==> config.mk <==
export PLATFORM = ihp-sg13g2
export DESIGN_NAME = seq_multiplier_flat
export DESIGN_NICKNAME = d
export VERILOG_FILES = /design/src/rtl/seq_multiplier_if.sv /design/src/rtl/seq_multiplier.sv /design/src/flat_wrapper.sv
export SDC_FILE = /design/constraint.sdc
export NUM_CORES = 1
export LEC_CHECK = 0
export ABC_CLOCK_PERIOD_IN_PS = 4200
export BUFFER_PORTS_ARGS = -buffer_cell sg13g2_buf_2
export CAP_MARGIN = 5
export CORE_MARGIN = 20
export CORE_UTILIZATION = 59
export DETAILED_ROUTE_END_ITERATION = 10
export PLACE_DENSITY = 0.9
export SYNTH_ARGS = -nofsm -noshare
export SYNTH_HDL_FRONTEND = slang
export SYNTH_SLANG_ARGS = --single-unit
==> constraint.sdc <==
create_clock -name clk -period 4.2 [get_ports clk]
set_clock_uncertainty 0.15 [all_clocks]
set_input_delay 0.84 -clock clk [delete_from_list [all_inputs] [get_ports clk]]
set_output_delay 0.84 -clock clk [all_outputs]
set_load 0.02 [all_outputs]
==> src/rtl/seq_multiplier_if.sv <==
// Operand/result bundle for the sequential multiplier.
// The master drives the request side and the slave is the multiplier.
interface seq_multiplier_if #(
  parameter int N = 24
);
  logic         start;
  logic [N-1:0] A;
  logic [N-1:0] B;
  logic         busy;
  logic         done;
  logic [N-1:0] R_lo;
  logic [N-1:0] R_hi;
  logic         Z_flag;
  logic         V_flag;

  modport master (
    output start, A, B,
    input  busy, done, R_lo, R_hi, Z_flag, V_flag
  );

  modport slave (
    input  start, A, B,
    output busy, done, R_lo, R_hi, Z_flag, V_flag
  );
endinterface

==> src/rtl/seq_multiplier.sv <==
// Shift-and-add unsigned multiplier: one multiplier bit per clock,
// N+1 edges from accepted start to the done pulse.
//
// state  | meaning
// IDLE   | waiting for start; operands are latched on the accepting edge
// RUN    | one add/shift per edge, exactly N edges
// DONE   | result registers valid, done high for this single cycle
module seq_multiplier #(
  parameter int N = 24
) (
  input logic          clk,
  input logic          rst,
  seq_multiplier_if.slave bus
);

  localparam int CW = $clog2(N) + 1;

  localparam logic [1:0] S_IDLE = 2'd0;
  localparam logic [1:0] S_RUN  = 2'd1;
  localparam logic [1:0] S_DONE = 2'd2;

  logic [1:0]    r_state;
  logic [N-1:0]  r_m;
  logic [N-1:0]  r_q;
  logic [N-1:0]  r_p;
  logic [CW-1:0] r_cnt;

  logic [N-1:0]  r_r_lo;
  logic [N-1:0]  r_r_hi;
  logic          r_z;
  logic          r_v;

  logic [N:0]    w_sum;
  logic [N-1:0]  w_p_next;
  logic [N-1:0]  w_q_next;
  logic          w_last;

  // Adder plus one-bit right shift of {carry, P, Q}. The carry-out lands
  // directly in P's MSB on the same edge, so no carry flop outlives an
  // iteration and "clearing carry" is implicit in the shift.
  always_comb begin
    w_sum    = {1'b0, r_p} + (r_q[0] ? {1'b0, r_m} : {(N+1){1'b0}});
    w_p_next = w_sum[N:1];
    w_q_next = {w_sum[0], r_q[N-1:1]};
    w_last   = (r_cnt == CW'(N - 1));
  end

  // Sequencer and datapath registers; start is only looked at in IDLE.
  always_ff @(posedge clk or posedge rst) begin
    if (rst) begin
      r_state <= S_IDLE;
      r_m     <= '0;
      r_q     <= '0;
      r_p     <= '0;
      r_cnt   <= '0;
    end else begin
      case (r_state)
        S_IDLE: begin
          if (bus.start) begin
            r_m     <= bus.A;
            r_q     <= bus.B;
            r_p     <= '0;
            r_cnt   <= '0;
            r_state <= S_RUN;
          end
        end
        S_RUN: begin
          r_p   <= w_p_next;
          r_q   <= w_q_next;
          r_cnt <= r_cnt + CW'(1);
          if (w_last) begin
            r_state <= S_DONE;
          end
        end
        S_DONE: begin
          r_state <= S_IDLE;
        end
        default: begin
          r_state <= S_IDLE;
        end
      endcase
    end
  end

  // Result registers load only on the edge entering DONE, so they hold
  // the previous product through the whole next operation.
  always_ff @(posedge clk or posedge rst) begin
    if (rst) begin
      r_r_lo <= '0;
      r_r_hi <= '0;
      r_z    <= 1'b0;
      r_v    <= 1'b0;
    end else if ((r_state == S_RUN) && w_last) begin
      r_r_lo <= w_q_next;
      r_r_hi <= w_p_next;
      r_z    <= ~(|w_p_next) & ~(|w_q_next);
      r_v    <= |w_p_next;
    end
  end

  assign bus.busy   = (r_state == S_RUN) || (r_state == S_DONE);
  assign bus.done   = (r_state == S_DONE);
  assign bus.R_lo   = r_r_lo;
  assign bus.R_hi   = r_r_hi;
  assign bus.Z_flag = r_z;
  assign bus.V_flag = r_v;

endmodule
==> src/flat_wrapper.sv <==
// flat-port wrapper written by rule: the top's interface ports become plain ports
module seq_multiplier_flat 
#(
  parameter int N = 24
)
  (clk, rst, bus_start, bus_A, bus_B, bus_busy, bus_done, bus_R_lo, bus_R_hi, bus_Z_flag, bus_V_flag);
  seq_multiplier_if #(.N(N)) bus_i ();
  input logic clk;
  input logic rst;
  input wire logic [$bits(bus_i.start)-1:0] bus_start;
  input wire logic [$bits(bus_i.A)-1:0] bus_A;
  input wire logic [$bits(bus_i.B)-1:0] bus_B;
  output wire logic [$bits(bus_i.busy)-1:0] bus_busy;
  output wire logic [$bits(bus_i.done)-1:0] bus_done;
  output wire logic [$bits(bus_i.R_lo)-1:0] bus_R_lo;
  output wire logic [$bits(bus_i.R_hi)-1:0] bus_R_hi;
  output wire logic [$bits(bus_i.Z_flag)-1:0] bus_Z_flag;
  output wire logic [$bits(bus_i.V_flag)-1:0] bus_V_flag;
  assign bus_i.start = bus_start;
  assign bus_i.A = bus_A;
  assign bus_i.B = bus_B;
  assign bus_busy = bus_i.busy;
  assign bus_done = bus_i.done;
  assign bus_R_lo = bus_i.R_lo;
  assign bus_R_hi = bus_i.R_hi;
  assign bus_Z_flag = bus_i.Z_flag;
  assign bus_V_flag = bus_i.V_flag;
  seq_multiplier #(.N(N)) u_core (.clk(clk), .rst(rst), .bus(bus_i));
endmodule
==> impl_metrics.py, run 1 <==
metrics = {
    "global_routing": {
        "antenna_found_initial": 0,
        "grt_pass1_wl_mm": 48.7,
        "grt_pass1_vias": 7254,
        "grt_max_degree": 17,
        "gr-total-overflow": 0,
        "track_usage": 0.106,
    },
    "synthesis": {
        "yosysTopAreaCell": "dfrbpq_1",
        "syn_area_um2": 14600,
        "yosysSeqAreaShare": 0.437,
        "syn_area_per_cell_um2": 15.5,
        "dominantRegCellSynth": "dfrbpq_1",
        "synthTopCellsByCount": "dfrbpq_1, nand2_1, o21ai_1",
        "synth_area_leaders": "dfrbpq_1, o21ai_1, nand2_1",
        "ys_ff_latch": 130,
        "synth_top_area_share": 0.437,
        "synth_cell_types": 36,
        "syn_nets": 991,
        "synthCells": 940,
        "yosysWarningCount": 1,
        "yosysMostFrequentCell": "dfrbpq_1",
    },
    "route": {
        "drt-total-wl_mm": 31.1,
        "postRouteAntennaNets": 0,
        "vias_per_cell": 6.88,
        "firstDrtPassIters": 5,
        "post-route-drc-count": 0,
        "drt_iter0_markers": 627,
        "num_vias": 7522,
        "wl_per_cell_um": 28.5,
    },
    "power_and_ir_drop": {
        "powerDensity_nw_per_um2": 412,
        "switching_share": 0.334,
        "power.leakage_nw": 573,
        "p_clk_frac": 0.232,
        "p_seq_frac": 0.416,
        "combPwrFrac": 0.352,
        "p_sw_mw": 2.29,
        "irDropWorstVdd_v": 0.00620,
        "power_mw": 6.87,
        "p_int_mw": 4.58,
    },
    "cts": {
        "cts_repair_resize_count": 0,
        "cts.sinks": 130,
        "clk_pin_slew_ns": 0.02,
        "clk_path_buf_depth": 3,
        "cts_setup_buffers": 0,
        "cts_root_buffer": "buf_8",
        "cts_buffers": 49,
        "cts_tree": "done",
        "cts_hold_buffers": 0,
        "htreeDepth": 5,
        "insertion_delay_ns": 0.37,
    },
    "timing": {
        "period_share": 0.636,
        "slew_viol_final": 0,
        "max_freq_ghz": 0.375,
        "worst_slew_pin_slew_ns": 0.689,
        "hold_violations": 0,
        "setup_viol": 0,
        "finalCriticalPeriod_ns": 2.67,
        "setup_ws_ns": 1.53,
        "fin_setup_tns_ns": 0,
        "rsz0062_at_grt": "no",
        "drv_fanout": 1,
        "relSlewSlack": 0.725,
        "hold_ws_ns": 0.129,
    },
    "worst_setup_path": {
        "crit_required_ns": 4.30,
        "path_max_fanout": 8,
        "cp-startpoint": "u_core.r_q[0]",
        "crit-reg2reg-launch": "u_core.r_q[0]",
        "end_kind": "register",
        "path_class": "register to register",
        "arrival_ns": 2.77,
        "critPathLaunchType": "register",
    },
    "hold_path": {
        "min-delay-start": "u_core.bus.R_hi[14]",
        "hp-class": "register to register",
    },
    "die": {
        "chipWidth_um": 197,
        "core_um2": 23700,
        "pin_count": 103,
        "die_h_um": 197,
        "num_rows": 40,
        "nWellTaps": 0,
        "start_util": 0.614,
        "die-area_um2": 38900,
    },
    "place": {
        "dpl_cell_area_um2": 15100,
        "gp_congestion": 0.542,
        "numPortBuffers": 102,
        "dp_hpwl_mm": 22.2,
        "post-place-ws_ns": 1.57,
    },
    "cells_and_area": {
        "drive_gt1_frac": 0.148,
        "fill_cells": 1041,
        "nets": 1144,
        "antenna_cells": 0,
        "syn_to_final_growth_pct": 14.3,
        "design_area_um2": 16700,
    },
    "run": {
        "cap_violations": 0,
    },
    "outcome": {
        "violations": "fanout limit",
        "status": "finished, violations left",
    },
}
-- logic make-up (layout without fill, tap and decap cells) --
family | Yosys count | in the layout | synth area share
simple gates | 366 | 366 | 0.219
xor+xnor | 43 | 43 | 0.0428
compound gates | 233 | 233 | 0.163
buf+inv | 123 | 276 | 0.0814
flops | 130 | 130 | 0.437
mux | 45 | 45 | 0.0560
-- sequential cells by signal (all words and copies together), names as in the netlist --
signal,cells
u_core.bus.R_hi,24
u_core.bus.R_lo,24
u_core.bus.V_flag,1
u_core.bus.Z_flag,1
u_core.r_cnt,6
u_core.r_m,24
u_core.r_p,24
u_core.r_q,24
u_core.r_state,2
-- layout by cell type, fill, tap and decap left out, types with 5 or more instances in the layout --
master / synthesis / final
nor2_1: 53 / 53
and4_1: 6 / 6
and2_1: 19 / 19
a21oi_1: 38 / 38
nand3_1: 35 / 35
dfrbpq_1: 130 / 130
and3_1: 12 / 12
mux2_1: 45 / 45
a22oi_1: 40 / 40
nand2_1: 126 / 126
xnor2_1: 25 / 25
buf_8: 10 / 33
nand3b_1: 5 / 5
a21o_1: 23 / 23
buf_16: 3 / 16
buf_2: 13 / 103
nor4_1: 16 / 16
or2_1: 8 / 8
nand4_1: 13 / 13
nor3_1: 20 / 20
a221oi_1: 17 / 17
nor2b_1: 37 / 37
o21ai_1: 112 / 112
xor2_1: 18 / 18
buf_1: 57 / 89
inv_1: 32 / 34
-- path summary, 6_finish.rpt --
path | to | slack [ns] | cells past startpoint
max | u_core.bus.Z_flag | 1.53 | 12
min | u_core.bus.R_hi[14] | 0.13 | 2
max reg2reg | u_core.bus.Z_flag | 1.53 | 12
min reg2reg | u_core.bus.R_hi[14] | 0.13 | 2
max in group asynchronous | u_core.bus.R_hi[2] | 2.27 | 6
min in group asynchronous | u_core.bus.R_lo[4] | 0.64 | 2
-- through the flow --
stage	util	std cells
after global routing	0.702	1093
after CTS	0.702	1093
after global placement	0.638	1042
final	0.702	1093
after floorplan	-	940
after detailed placement	0.638	1042
-- power groups by stage --
stage	Combinational, mW	Sequential [mW]	Clock [mW]
6_report	2.42	2.86	1.59
5_1_grt	2.65	2.91	1.66
2_1_floorplan	1.95	2.76	0
3_3_place_gp	2.26	2.83	0
4_1_cts	2.39	2.85	1.60
3_5_place_dp	2.34	2.85	0
-- critical path, cell delays in order (launching register included) --
cell and delay, ns:
dfrbpq_1 0.28, buf_1 0.19, buf_1 0.20, nand2_1 0.12
or4_1 0.20, nand3_1 0.07, nand4_1 0.34, nand3_1 0.09
and4_1 0.21, nand4_1 0.12, nor4_1 0.23, and4_1 0.24
a21o_1 0.11
-- layout make-up --
class,count,area [um2],area share
clock inverter,2,10.9,0.000653
sequential,130,6370,0.382
inverter,33,181,0.0109
clock buffer,49,1500,0.0903
multi-input combinational,687,7020,0.421
timing repair buffer,192,1580,0.0948
-- metal layers --
metal | vias up | part of all wire | wire length [um] | GRT usage
Metal5 | - | 0.00048 | 15 | 0
Metal4 | 4 | 0.068 | 2110 | 0.00320
Metal3 | 377 | 0.42 | 13200 | 0.157
Metal2 | 3469 | 0.51 | 15800 | 0.280
Metal1 | 3672 | - | - | -
No activity file was read; power rests on OpenSTA's default activity.
==> run 2, diff against run 1 <==
--- a/config.mk
+++ b/config.mk
@@ -5,11 +5,12 @@
 export SDC_FILE = /design/constraint.sdc
 export NUM_CORES = 1
 export LEC_CHECK = 0
-export ABC_CLOCK_PERIOD_IN_PS = 4200
+export ABC_AREA = 1
+export ABC_CLOCK_PERIOD_IN_PS = 2700
 export BUFFER_PORTS_ARGS = -buffer_cell sg13g2_buf_2
 export CAP_MARGIN = 5
 export CORE_MARGIN = 20
-export CORE_UTILIZATION = 59
+export CORE_UTILIZATION = 57
 export DETAILED_ROUTE_END_ITERATION = 10
 export PLACE_DENSITY = 0.9
 export SYNTH_ARGS = -nofsm -noshare
==> constraint.sdc (replaced) <==
create_clock -name clk -period 2.7 [get_ports clk]
set_clock_uncertainty 0.15 [all_clocks]
set_input_delay 0.54 -clock clk [delete_from_list [all_inputs] [get_ports clk]]
set_output_delay 0.54 -clock clk [all_outputs]
set_load 0.02 [all_outputs]
==> impl_metrics.py, run 2 <==
metrics = {
    "place": {
        "numPortBuffers": 102,
        "gp_congestion": 0.487,
        "dp_hpwl_mm": 18.0,
    },
    "route": {
        "drt_iter0_markers": 439,
        "vias_per_cell": 6.41,
        "postRouteAntennaNets": 0,
        "wl_per_cell_um": 26.9,
        "firstDrtPassIters": 4,
        "num_vias": 6050,
        "drt-total-wl_mm": 25.4,
        "post-route-drc-count": 0,
    },
    "global_routing": {
        "grt_max_degree": 17,
        "gr-total-overflow": 0,
        "track_usage": 0.0994,
        "grt_pass1_vias": 5753,
        "antenna_found_initial": 0,
        "grt_pass1_wl_mm": 38.7,
    },
    "outcome": {
        "violations": "fanout limit",
        "status": "finished, violations left",
    },
    "timing": {
        "slew_viol_final": 0,
        "drv_fanout": 1,
        "setup_viol": 0,
        "hold_ws_ns": 0.135,
        "rsz0062_at_grt": "yes",
        "worst_slew_pin_slew_ns": 0.435,
        "period_share": 0.985,
        "finalCriticalPeriod_ns": 2.66,
        "hold_violations": 0,
        "relSlewSlack": 0.826,
        "max_freq_ghz": 0.376,
    },
    "power_and_ir_drop": {
        "powerDensity_nw_per_um2": 499,
        "power_mw": 7.19,
        "power.leakage_nw": 470,
        "irDropWorstVdd_v": 0.00976,
    },
    "cts": {
        "htreeDepth": 5,
        "cts_buffers": 49,
        "clk_pin_slew_ns": 0.02,
        "cts_tree": "done",
        "cts_hold_buffers": 0,
        "cts_root_buffer": "buf_8",
        "clk_path_buf_depth": 3,
        "insertion_delay_ns": 0.36,
        "cts.sinks": 130,
    },
    "die": {
        "start_util": 0.583,
        "num_rows": 37,
        "nWellTaps": 0,
        "die-area_um2": 33400,
        "core_um2": 19900,
        "chipWidth_um": 183,
        "die_h_um": 183,
        "pin_count": 103,
    },
    "synthesis": {
        "syn_nets": 796,
        "synthCells": 745,
        "synth_area_leaders": "dfrbpq_1, nand2_1, o21ai_1",
        "synth_top_area_share": 0.548,
        "dominantRegCellSynth": "dfrbpq_1",
        "syn_area_um2": 11600,
        "synthTopCellsByCount": "dfrbpq_1, nand2_1, inv_1",
        "yosysTopAreaCell": "dfrbpq_1",
        "yosysWarningCount": 1,
        "yosysMostFrequentCell": "dfrbpq_1",
        "synth_cell_types": 24,
        "ys_ff_latch": 130,
        "yosysSeqAreaShare": 0.548,
        "syn_area_per_cell_um2": 15.6,
    },
    "worst_setup_path": {
        "path_class": "register to register",
        "crit_required_ns": 2.79,
        "crit_slowest_cell": "dfrbpq_2",
        "path_buf_inv": 4,
        "path_max_fanout": 8,
        "critPathLaunchType": "register",
        "end_kind": "register",
        "arrival_ns": 2.75,
        "critPathMaxStageDelay_ns": 0.20,
        "crit_family": "simple AND/OR/NAND/NOR gates",
        "crit_top_cell": "nand2_2",
    },
    "cells_and_area": {
        "nets": 995,
        "drive_gt1_frac": 0.211,
        "final_cell_mix": "dfrbpq_1, buf_2, nand2_1, inv_1, o21ai_1",
        "syn_to_final_growth_pct": 23.9,
        "fill_cells": 836,
        "antenna_cells": 0,
        "final_common_cell": "dfrbpq_1",
    },
    "run": {
        "cap_violations": 0,
    },
    "hold_path": {
        "hp-class": "register to register",
    },
}
[run 2: cell count changes in the layout (fill, tap and decap cells not counted), sizes merged, moves of 11 or more]
| cell | delta |
|---|---|
| o21ai | -34 |
| a21o | -23 |
| xnor2 | -18 |
| nor3 | +26 |
| nand3 | -11 |
| and2 | -20 |
| nor2b | -22 |
| mux2 | -32 |
| a21oi | -19 |
| nor2 | +21 |
| inv | +68 |
| buf | -11 |
| a22oi | -17 |
| nor4 | -13 |
[run 2: worst paths after layout]
check | start | end | slack, ns | depth (start not counted)
hold / removal | u_core.bus.R_lo[15] | u_core.bus.R_lo[15] | 0.13 | 2
max in group asynchronous | rst | u_core.r_q[15] | 1.39 | 5
min in group asynchronous | rst | u_core.r_cnt[4] | 0.30 | 2
setup / recovery | u_core.r_q[0] | u_core.bus.V_flag | 0.04 | 26
setup reg to reg | u_core.r_q[0] | u_core.bus.V_flag | 0.04 | 26
hold reg to reg | u_core.bus.R_lo[15] | u_core.bus.R_lo[15] | 0.13 | 2
[run 2: layout make-up]
type,instances,area [um2],share of cell area
clock buffer,49,1500,0.104
clock inverter,2,10.9,0.000756
inverter,101,553,0.0384
multi-input combinational,481,4460,0.310
sequential,130,6370,0.442
timing repair buffer,181,1500,0.104
[run 2: kinds of logic (layout without fill, tap and decap cells)]
kind of cell	count (synthesis)	in the layout	synth area share
simple gates	317	317	0.228
compound gates	134	134	0.113
buf+inv	134	333	0.0693
flops	130	130	0.548
xor+xnor	17	17	0.0212
mux	13	13	0.0203
[run 2: worst min-delay path, stage by stage (launching register included)]
cell and delay [ns]:
dfrbpq_1 0.17, inv_1 0.03, a22oi_1 0.05
[run 2: power breakdown]
group / internal (mW) / switching, mW / total, mW
sequential: 3.21 / 0.173 / 3.38
clock: 1.75 / 0.711 / 2.47
combinational: 0.506 / 0.832 / 1.34
total: 5.47 / 1.72 / 7.19
[run 2: what timing repair did]
action | in CTS | in global routing
setup buffers | 1 | 8
gates cloned | 0 | 0
resized for setup | 0 | 8
pin swaps | 2 | 11
setup endpoints to repair | 1 | 6
[run 2: metrics by stage]
| step | TNS, ns | setup WS (ns) | util | instances | instance area (um2) |
|---|---|---|---|---|---|
| after global routing | -0.456 | -0.145 | 0.723 | 944 | 14400 |
| after floorplan | 0 | 0.365 | - | 745 | 11600 |
| final | 0 | 0.0418 | 0.723 | 944 | 14400 |
| after CTS | 0 | 0.0145 | 0.719 | 936 | 14300 |
| after global placement | 0 | 0.179 | 0.642 | 884 | 12800 |
| after detailed placement | 0 | 0.0635 | 0.642 | 884 | 12800 |
[run 2: per-layer routing]
metal	GRT usage	routed length, um
Metal2	0.270	13600
Metal5	0	21
Metal3	0.141	10100
Metal4	0.00189	1690
